--- config.mk ---
export PLATFORM = ihp-sg13g2
export DESIGN_NAME = screen_ram_arbiter
export DESIGN_NICKNAME = d
export VERILOG_FILES = /design/src/rtl/screen_arb_pkg.sv /design/src/rtl/sat_max_counter.sv /design/src/rtl/screen_ram_arbiter.sv
export SDC_FILE = /design/constraint.sdc
export NUM_CORES = 1
export LEC_CHECK = 0
export BUFFER_PORTS_ARGS = -buffer_cell sg13g2_buf_2
export CORE_UTILIZATION = 45
export CTS_BUF_LIST = sg13g2_buf_4
export DETAILED_ROUTE_END_ITERATION = 12
export PLACE_DENSITY = 0.85
export SLEW_MARGIN = 20
export SYNTH_ARGS = -nofsm -noshare
export SYNTH_HDL_FRONTEND = slang
export SYNTH_SLANG_ARGS = --single-unit
export TNS_END_PERCENT = 30
--- constraint.sdc ---
create_clock -name clk -period 1.85 [get_ports clk]
set_input_delay 0.185 -clock clk [delete_from_list [all_inputs] [get_ports clk]]
set_output_delay 0.185 -clock clk [all_outputs]
set_load 0.02 [all_outputs]
--- src/rtl/screen_arb_pkg.sv ---
// Shared definitions for the screen RAM arbiter: FSM encoding and default widths.
package screen_arb_pkg;

    localparam int DEF_ADDR_WIDTH = 11;
    localparam int DEF_DATA_WIDTH = 8;
    localparam int DEF_WAIT_WIDTH = 8;

    typedef enum logic [1:0] {
        ST_IDLE  = 2'd0,
        ST_PEND  = 2'd1,
        ST_RDATA = 2'd2,
        ST_ACK   = 2'd3
    } arb_state_t;

endpackage

--- src/rtl/sat_max_counter.sv ---
// Saturating event counter with a running-maximum register; the maximum is
// folded in on commit so callers decide when an interval ends.
module sat_max_counter #(
    parameter int WIDTH = 8
) (
    input  logic             clk,
    input  logic             reset,
    input  logic             clear,
    input  logic             inc,
    input  logic             commit,
    output logic [WIDTH-1:0] count,
    output logic [WIDTH-1:0] max_value
);

    logic [WIDTH-1:0] count_reg;
    logic [WIDTH-1:0] max_reg;

    always_ff @(posedge clk or negedge reset) begin
        if (!reset) begin
            count_reg <= '0;
            max_reg   <= '0;
        end else begin
            if (clear)
                count_reg <= '0;
            else if (inc && (count_reg != {WIDTH{1'b1}}))
                count_reg <= count_reg + 1'b1;
            if (commit && (count_reg > max_reg))
                max_reg <= count_reg;
        end
    end

    assign count     = count_reg;
    assign max_value = max_reg;

endmodule

--- src/rtl/screen_ram_arbiter.sv ---
// Single-port screen RAM shared by the VGA pixel fetch (absolute priority) and
// a one-deep CPU command slot serviced whenever the renderer is not reading.
module screen_ram_arbiter
    import screen_arb_pkg::*;
#(
    parameter int ADDR_WIDTH = DEF_ADDR_WIDTH,
    parameter int DATA_WIDTH = DEF_DATA_WIDTH,
    parameter int WAIT_WIDTH = DEF_WAIT_WIDTH
) (
    input  logic                  clk,
    input  logic                  reset,
    input  logic                  vga_read_en,
    input  logic [ADDR_WIDTH-1:0] vga_read_addr,
    output logic [DATA_WIDTH-1:0] vga_read_data,
    input  logic                  cpu_req,
    input  logic                  cpu_we,
    input  logic [ADDR_WIDTH-1:0] cpu_addr,
    input  logic [DATA_WIDTH-1:0] cpu_wdata,
    output logic                  cpu_busy,
    output logic                  cpu_ack,
    output logic [DATA_WIDTH-1:0] cpu_rdata,
    output logic                  cpu_overrun,
    output logic                  ram_en,
    output logic                  ram_we,
    output logic [ADDR_WIDTH-1:0] ram_addr,
    output logic [DATA_WIDTH-1:0] ram_wdata,
    input  logic [DATA_WIDTH-1:0] ram_rdata,
    output logic [WAIT_WIDTH-1:0] stat_max_wait
);

    arb_state_t            state_reg;
    logic                  cmd_we_reg;
    logic [ADDR_WIDTH-1:0] cmd_addr_reg;
    logic [DATA_WIDTH-1:0] cmd_wdata_reg;
    logic [DATA_WIDTH-1:0] cpu_rdata_reg;
    logic                  overrun_reg;
    logic                  prev_vga_reg;
    logic [DATA_WIDTH-1:0] vga_hold_reg;
    logic [WAIT_WIDTH-1:0] wait_count;

    logic in_idle;
    logic in_pend;
    logic pend_grant;

    assign in_idle    = (state_reg == ST_IDLE);
    assign in_pend    = (state_reg == ST_PEND);
    assign pend_grant = in_pend & ~vga_read_en;

    always_ff @(posedge clk or negedge reset) begin
        if (!reset) begin
            state_reg     <= ST_IDLE;
            cmd_we_reg    <= 1'b0;
            cmd_addr_reg  <= '0;
            cmd_wdata_reg <= '0;
            cpu_rdata_reg <= '0;
            overrun_reg   <= 1'b0;
            prev_vga_reg  <= 1'b0;
            vga_hold_reg  <= '0;
        end else begin
            prev_vga_reg <= vga_read_en;
            if (prev_vga_reg)
                vga_hold_reg <= ram_rdata;
            // Any request outside IDLE (ACK included) is dropped and flagged.
            if (cpu_req && !in_idle)
                overrun_reg <= 1'b1;
            case (state_reg)
                ST_IDLE: begin
                    if (cpu_req) begin
                        cmd_we_reg    <= cpu_we;
                        cmd_addr_reg  <= cpu_addr;
                        cmd_wdata_reg <= cpu_wdata;
                        state_reg     <= ST_PEND;
                    end
                end
                ST_PEND: begin
                    if (!vga_read_en)
                        state_reg <= cmd_we_reg ? ST_ACK : ST_RDATA;
                end
                ST_RDATA: begin
                    cpu_rdata_reg <= ram_rdata;
                    state_reg     <= ST_ACK;
                end
                default: state_reg <= ST_IDLE;
            endcase
        end
    end

    sat_max_counter #(
        .WIDTH(WAIT_WIDTH)
    ) u_wait_stat (
        .clk       (clk),
        .reset     (reset),
        .clear     (in_idle & cpu_req),
        .inc       (in_pend & vga_read_en),
        .commit    (pend_grant),
        .count     (wait_count),
        .max_value (stat_max_wait)
    );

    // The renderer owns the address bus whenever it strobes; it never writes.
    assign ram_en    = vga_read_en | pend_grant;
    assign ram_we    = pend_grant & cmd_we_reg;
    assign ram_addr  = vga_read_en ? vga_read_addr : cmd_addr_reg;
    assign ram_wdata = cmd_wdata_reg;

    assign vga_read_data = prev_vga_reg ? ram_rdata : vga_hold_reg;

    assign cpu_busy    = ~in_idle;
    assign cpu_ack     = (state_reg == ST_ACK);
    assign cpu_rdata   = cpu_rdata_reg;
    assign cpu_overrun = overrun_reg;

endmodule

==> impl_metrics.json, run 1 <==
{
  "largest_reg_flops": 11,
  "min_from": "cpu_we",
  "drv_fanout": 0,
  "start_util_pct": 46.3,
  "mostFrequentLayoutCells": "92 x buf_2, 56 x dfrbpq_1, 53 x mux2_1",
  "cts_buffers": 9,
  "cp_data_required_time_ns": 1.97,
  "setup.worst_path.class": "register to register",
  "wl_um": 8590,
  "r2r_cells": 6,
  "port_buffers": 90,
  "ys_seq_area_share_pct": 60.3,
  "grt_pass1_vias": 1951,
  "status": "finished, final reports clean",
  "final_common_cell": "buf_2",
  "grt_max_degree": 9,
  "htreeDepth": 3,
  "clkLatencyLatePin_ns": 0.23,
  "clock-root-buffer": "buf_4",
  "synth_area_leaders": "dfrbpq_1 60%, mux2_1 21%, xnor2_1 2.2%",
  "synth_area_um2": 4550,
  "combPwrFrac_pct": 28.9,
  "holdWs_ns": 0.118,
  "viasPerCell": 5.88,
  "worstPathMaxFanout": 7,
  "place_hpwl_um": 6990,
  "yosys_warnings": 1,
  "fin_util_pct": 56.4,
  "dr.pass1.iters": 4,
  "grt.busiest_layer": "Metal2",
  "antenna_found_initial": 0,
  "core_area_um2": 9810,
  "critPathCaptureType": "register",
  "final_hold_viol_count": 0,
  "syn_inst": 197,
  "switching_share_pct": 24.3,
  "drc": 0,
  "timing.final.crit_share_pct": 74.8,
  "tightest_slew_ns": 0.314,
  "yosysTopAreaCellShare_pct": 60.3,
  "critical_path.startpoint": "u_wait_stat.count[7]",
  "area_delta_synth_final_pct": 21.7,
  "p_seq_share_pct": 60.3,
  "setup_viol": 0,
  "synth.avg_cell_area_um2": 23.1,
  "cts_setup_buffers": 0,
  "post_cts_resized": 0,
  "holdPathEnd": "cmd_we_reg",
  "ctsHoldBuffers": 0,
  "relSlewSlack_pct": 87.5,
  "grt_util_metal4_pct": 0,
  "syn_nets": 240,
  "hold_class": "input pin to register",
  "diodes": 0,
  "detail-route-antenna-nets": 0,
  "dpl.cell_count": 294,
  "synth_top_area_cell": "dfrbpq_1",
  "vias": 1783,
  "tap_cells": 0,
  "fmax_ghz": 0.723,
  "clkPwrFrac_pct": 10.8,
  "ir_worst_vdd_v": 0.00451,
  "clock_sinks": 56,
  "place.gp.congestion": 0.520,
  "ys_ff_latch": 56,
  "cts_tree": "built",
  "clk_pin_slew_worst_paths_ns": 0.05,
  "io_pins": 91,
  "p_leak_uw": 0.302,
  "setup_tns_ns": 0,
  "wire_per_inst_um": 28.3,
  "r2r_end": "u_wait_stat.max_value[5]",
  "cts_max_path_buffers": 2,
  "whs_path_depth": 3,
  "final_cells": 303,
  "yosysUniqueCellTypes": 22,
  "rows": 26,
  "power_switching_uw": 937,
  "die_w_um": 136,
  "grtUsageTotal_pct": 6.59,
  "p_int_uw": 2920,
  "rsz0062_at_grt": "no",
  "fin_worst_skew_ns": 0.00421,
  "drtIter0Drc": 87,
  "cellPowerDensity_nw_per_um2": 697,
  "layout_min_cycle_time_ns": 1.38,
  "final_nets": 348,
  "drive_gt1_share_pct": 33.7,
  "gr-usage-metal2_pct": 17.1,
  "use_metal3_pct": 10.1,
  "maxSlewViolCount": 0,
  "r2r-start": "u_wait_stat.count[7]",
  "grt_pass1_wl_um": 13300,
  "reg2reg_slack_ns": 0.47,
  "die_h_um": 136,
  "cp-start-kind": "register",
  "grt.overflow.total": 0,
  "drv_cap": 0,
  "die-area_um2": 18400,
  "crit_arrival_ns": 1.50
}
[kinds of logic after synthesis]
group	synth area share, %
xor gates and xnor gates	3.83
muxes	21.1
AOI/OAI and AO/OA	2.95
and+or+nand+nor	9.34
DFF	60.3
buffers and inverters	2.39
[layout make-up]
cell class | count | area [µm²]
Clock buffer | 9 | 131
Inverter | 8 | 43.5
Timing Repair Buffer | 104 | 922
Sequential cell | 56 | 2740
Fill cell | 513 | 4280
Multi-Input combinational cell | 126 | 1690
[per-stage QoR]
stage          cell area (µm²)  total power, µW  setup slack (ns)
2_1_floorplan             4550             3050             0.616
3_3_place_gp              5400             3450             0.539
3_5_place_dp              5400             3480             0.481
4_1_cts                   5530             3900             0.465
5_1_grt                   5530             4040             0.372
6_report                  5530             3860             0.466
[critical path: stages, from the launching register on]
cell      delay (ns)
dfrbpq_1        0.24
xnor2_1         0.13
nand4_1         0.17
a21oi_1         0.11
a221oi_1        0.11
nor3_2          0.28
mux2_1          0.23
[synth_stat cells]
cell / n
nand4_1: 1
nand3_1: 5
buf_4: 2
and2_1: 2
xnor2_1: 7
dfrbpq_1: 56
nor2_1: 13
a21o_1: 1
a221oi_1: 4
buf_1: 5
nor2b_1: 5
or2_1: 2
nand2_1: 6
xor2_1: 5
a21oi_1: 2
nor3_2: 1
nor4_1: 3
o21ai_1: 5
mux2_1: 53
nor3_1: 3
nand2b_1: 8
inv_1: 8
[power by group through the flow]
stage	Clock, µW	Sequential [µW]	Combinational (µW)
after floorplan	0	2420	623
after global placement	0	2340	1100
after detailed placement	0	2360	1130
after CTS	433	2330	1130
after global routing	470	2370	1210
final	418	2330	1110
[worst max-delay path by stage]
stage	endpoint	slack (ns)	depth (start not counted)
2_1_floorplan	u_wait_stat.max_value[5]	0.62	6
3_3_place_gp	u_wait_stat.max_value[2]	0.54	6
3_5_place_dp	u_wait_stat.max_value[5]	0.48	6
4_1_cts	u_wait_stat.max_value[5]	0.46	6
5_1_grt	u_wait_stat.max_value[4]	0.37	6
6_report	u_wait_stat.max_value[5]	0.47	6
[layer usage]
metal	part of all wire, %	wire, µm	up-vias
Metal2	56	4810	820
Metal5	0.13	11	-
Metal3	43	3730	14
Metal1	-	-	947
Metal4	0.37	32	2
(Power assumes the default switching activity.)
==> inputs of run 2 (changes only) <==
Clock period 1.85 ns to 1.5 ns, I/O delays scaled along.
==> run 2 against run 1 <==
Combinational power up 24%; sequential share of layout area stayed put; clock-buffer cell count is the same; cell count stayed put; highest routed layer is now Metal4; register-to-register slack got worse by 0.36 ns; clock power increased by 25%; design area is the same; routed wire length grew 1.5%; critical path depth stayed put; critical endpoint is now u_wait_stat.max_value[1].
==> impl_metrics.json, run 2 (synthesized netlist as in run 1, its figures left out) <==
{
  "clock_sinks": 56,
  "clock-root-buffer": "buf_4",
  "htreeDepth": 3,
  "port_buffers": 90,
  "r2r_cells": 6,
  "die-area_um2": 18400,
  "p_leak_uw": 0.306,
  "drtIter0Drc": 124,
  "worstPathMaxFanout": 7,
  "area_delta_synth_final_pct": 21.7,
  "ctsHoldBuffers": 0,
  "place_hpwl_um": 7030,
  "detail-route-antenna-nets": 0,
  "die_w_um": 136,
  "post_cts_resized": 0,
  "hold_class": "input pin to register",
  "cts_buffers": 9,
  "dr.pass1.iters": 4,
  "maxSlewViolCount": 0,
  "grt.overflow.total": 0,
  "drc": 0,
  "rows": 26,
  "rsz0062_at_grt": "no",
  "final_cells": 303,
  "min_from": "cpu_we",
  "cts_max_path_buffers": 2,
  "crit_path_cell_trace": "xnor2_1, nand4_1, a21oi_1, a221oi_1, nor3_2, mux2_1",
  "fill_cells": 492,
  "drv_fanout": 0,
  "whs_path_depth": 3,
  "crit_arrival_ns": 1.51,
  "cts_setup_buffers": 0,
  "place.gp.congestion": 0.519,
  "setup_viol": 0,
  "mostFrequentLayoutCells": "92 x buf_2, 56 x dfrbpq_1, 53 x mux2_1",
  "slowest_delay_ns": 0.29,
  "cp-start-kind": "register",
  "r2r_end": "u_wait_stat.max_value[1]",
  "final_common_cell": "buf_2",
  "holdPathEnd": "cmd_we_reg",
  "diodes": 0,
  "grtUsageTotal_pct": 6.71,
  "antenna_found_initial": 0,
  "wl_um": 8720,
  "start_util_pct": 46.3,
  "wire_per_inst_um": 28.8,
  "relSlewSlack_pct": 86.7,
  "fmax_ghz": 0.719,
  "largest_reg_flops": 11,
  "die_h_um": 136,
  "final_nets": 348,
  "core_area_um2": 9810,
  "io_pins": 91,
  "cellPowerDensity_nw_per_um2": 863,
  "dpl.cell_count": 294,
  "drv_cap": 0,
  "grt_max_degree": 9,
  "grt_pass1_wl_um": 13400,
  "cp_data_required_time_ns": 1.62,
  "clk_pin_slew_worst_paths_ns": 0.05,
  "critPathSlowestCell": "nor3_2",
  "grt_pass1_vias": 1921,
  "fin_worst_skew_ns": 0.00338,
  "status": "finished, final reports clean",
  "layout_min_cycle_time_ns": 1.39,
  "final_hold_viol_count": 0,
  "drive_gt1_share_pct": 33.7,
  "tightest_slew_ns": 0.333,
  "reg2reg_slack_ns": 0.11,
  "cts_tree": "built",
  "vias": 1763,
  "r2r-start": "u_wait_stat.count[4]",
  "clkLatencyLatePin_ns": 0.23,
  "critPathCaptureType": "register",
  "tap_cells": 0,
  "viasPerCell": 5.82,
  "setup_tns_ns": 0,
  "ir_worst_vdd_v": 0.00803,
  "setup.worst_path.class": "register to register",
  "timing.final.crit_share_pct": 92.8
}
-- run 2: where the power goes --
part,switching [µW],internal [µW]
Combinational,668,715
Sequential,197,2670
Clock,302,222
Total,1170,3610
-- run 2: worst max path at each step --
stage,startpoint,end,slack (ns),cells after the start
2_1_floorplan,u_wait_stat.max_value[7],u_wait_stat.max_value[5],0.27,6
3_3_place_gp,u_wait_stat.count[4],u_wait_stat.max_value[4],0.19,6
3_5_place_dp,u_wait_stat.count[6],u_wait_stat.max_value[1],0.15,6
4_1_cts,u_wait_stat.count[6],u_wait_stat.max_value[1],0.12,6
5_1_grt,u_wait_stat.count[4],u_wait_stat.max_value[1],0.02,5
6_report,u_wait_stat.count[4],u_wait_stat.max_value[1],0.11,6
-- run 2: per-layer routing --
layer   up-vias  track usage [%]  wire length, µm
Metal5        -                0                0
Metal4        0            0.257              166
Metal3       33             9.69             3760
Metal2      787             17.9             4790
Metal1      943                -                -
-- run 2: layout make-up --
type                    count  area (µm²)  area share (%)
inverters                   8        43.5           0.787
clock buffers               9         131            2.36
flip-flops and latches     56        2740            49.6
repair buffers            104         922            16.7
multi-input cells         126        1690            30.6
-- run 2: worst max-delay path, delay by kind of cell, from the launching register on --
kind	cells	cell delay, ns
AOI/OAI and AO/OA	2	0.20
muxes	1	0.23
xor gates and xnor gates	1	0.13
DFF	1	0.26
and+or+nand+nor	2	0.46
-- run 2: metrics by stage --
stage | setup slack [ns] | utilization, % | total power, µW | instance area, µm² | hold slack, ns
detailed placement | 0.146 | 55.1 | 4300 | 5400 | 0.275
global route | 0.0213 | 56.4 | 5000 | 5530 | 0.0707
finish | 0.108 | 56.4 | 4780 | 5530 | 0.0801
global placement | 0.188 | 55.1 | 4250 | 5400 | 0.272
floorplan | 0.266 | - | 3760 | 4550 | 0.182
CTS | 0.121 | 56.4 | 4820 | 5530 | 0.0699
==> inputs of run 3 (changes only) <==
Settings changed: CORE_UTILIZATION 45 to 46, PLACE_DENSITY 0.85 to 0.86.
==> run 3 against run 2 <==
Flip-flop and latch count stayed put; clock power hardly changed; worst hold slack got worse by 0.0049 ns; routed wire length shrank 1.4%; via count is 0.11% higher; register-to-register slack hardly changed.
==> impl_metrics.json, run 3 (synthesized netlist as in run 1, its figures left out) <==
{
  "status": "finished, final reports clean",
  "critical_path.startpoint": "u_wait_stat.count[6]",
  "cts_max_path_buffers": 2,
  "detail-route-antenna-nets": 0,
  "tightest_slew_ns": 0.326,
  "grt.overflow.total": 0,
  "gr-usage-metal2_pct": 17.1,
  "viasPerCell": 5.77,
  "reg2reg_slack_ns": 0.12,
  "cellPowerDensity_nw_per_um2": 858,
  "cts_tree": "built",
  "fmax_ghz": 0.722,
  "htreeDepth": 3,
  "rows": 25,
  "setup.worst_path.class": "register to register",
  "hold_class": "input pin to register",
  "multi_input_area_um2": 1690,
  "diodes": 0,
  "clock_sinks": 56,
  "largest_reg_flops": 11,
  "place_hpwl_um": 6930,
  "setup_viol": 0,
  "worstPathMaxFanout": 7,
  "wl_um": 8590,
  "relSlewSlack_pct": 87.0,
  "cp-start-kind": "register",
  "use_metal3_pct": 10.1,
  "cp_data_required_time_ns": 1.62,
  "ctsHoldBuffers": 0,
  "drv_cap": 0,
  "port_buffers": 90,
  "timing.final.crit_share_pct": 92.3,
  "grt_max_degree": 9,
  "grtUsageTotal_pct": 6.60,
  "die_w_um": 134,
  "cts_setup_buffers": 0,
  "fill_cells": 479,
  "place.gp.congestion": 0.522,
  "setup_tns_ns": 0,
  "clock-root-buffer": "buf_4",
  "r2r_end": "u_wait_stat.max_value[5]",
  "p_leak_uw": 0.272,
  "io_pins": 91,
  "tap_cells": 0,
  "grt.busiest_layer": "Metal2",
  "grt_util_metal4_pct": 0,
  "area_delta_synth_final_pct": 22.2,
  "mostFrequentLayoutCells": "93 x buf_2, 56 x dfrbpq_1, 53 x mux2_1",
  "r2r-start": "u_wait_stat.count[6]",
  "endpoint": "u_wait_stat.max_value[5]",
  "cts_buffers": 9,
  "finalPower_uw": 4770,
  "vias": 1765,
  "start_util_pct": 48.7,
  "die_h_um": 134,
  "grt_pass1_vias": 1928,
  "r2r_cells": 6,
  "fin_worst_skew_ns": 0.00693,
  "post_cts_resized": 0,
  "drive_gt1_share_pct": 33.7,
  "final_nets": 351,
  "fin_util_pct": 59.5,
  "antenna_found_initial": 0,
  "wire_per_inst_um": 28.1,
  "final_common_cell": "buf_2",
  "drv_fanout": 0,
  "drc": 0,
  "ir_worst_vdd_v": 0.00672,
  "drtIter0Drc": 69,
  "maxSlewViolCount": 0,
  "seq_area_um2": 2740,
  "dr.pass1.iters": 4,
  "core_area_um2": 9340,
  "clk_pin_slew_worst_paths_ns": 0.05,
  "critPathCaptureType": "register",
  "final_hold_viol_count": 0,
  "clkLatencyLatePin_ns": 0.23,
  "die-area_um2": 18100,
  "crit_arrival_ns": 1.50,
  "layout_min_cycle_time_ns": 1.38,
  "grt_pass1_wl_um": 13100,
  "rsz0062_at_grt": "no"
}
==> run 3: changes by cell type in the layout (fill, tap and decap cells not counted) <==
cell,before,now
buf_1,12,14
buf_2,92,93
==> run 3: metrics by stage <==
| stage | setup WS [ns] | hold slack, ns | std cells | instance area [µm²] |
|---|---|---|---|---|
| finish | 0.115 | 0.0752 | 306 | 5560 |
| CTS | 0.107 | 0.0689 | 306 | 5560 |
| detailed placement | 0.128 | 0.289 | 297 | 5430 |
| global placement | 0.177 | 0.271 | 295 | 5410 |
| global route | 0.000132 | 0.0540 | 306 | 5560 |
| floorplan | 0.266 | 0.182 | 197 | 4550 |
==> run 3: cell type report <==
class	instances	share of cell area, %
clock buffers	9	2.35
inverters	8	0.784
flip-flops and latches	56	49.4
multi-input cells	126	30.5
repair buffers	107	17.0
==> run 3: how the worst min path moves through the flow <==
stage,startpoint,end,cells past startpoint
after floorplan,vga_read_en,prev_vga_reg,0
after global placement,cpu_overrun,cpu_overrun,1
after detailed placement,cpu_overrun,cpu_overrun,1
after CTS,cpu_we,cmd_we_reg,3
after global routing,cpu_we,cmd_we_reg,3
final,cpu_we,cmd_we_reg,3
==> run 3: report_power, final <==
| group | switching, µW | total, µW | internal [µW] |
|---|---|---|---|
| sequential | 195 | 2870 | 2670 |
| clock | 302 | 524 | 222 |
| combinational | 659 | 1380 | 716 |
| total | 1160 | 4770 | 3610 |
==> run 3: worst max-delay path, cell delays in order, from the launching register on <==
cell and delay (ns):
dfrbpq_1 0.25, xnor2_1 0.12, nand4_1 0.16, a21oi_1 0.11, a221oi_1 0.11, nor3_2 0.29, mux2_1 0.23
==> run 3: routing by layer <==
layer | wire length (µm) | vias up | share of wire [%]
Metal1 | - | 942 | -
Metal2 | 4730 | 807 | 55
Metal3 | 3810 | 16 | 44
Metal4 | 55 | 0 | 0.64
Metal5 | 0 | - | 0
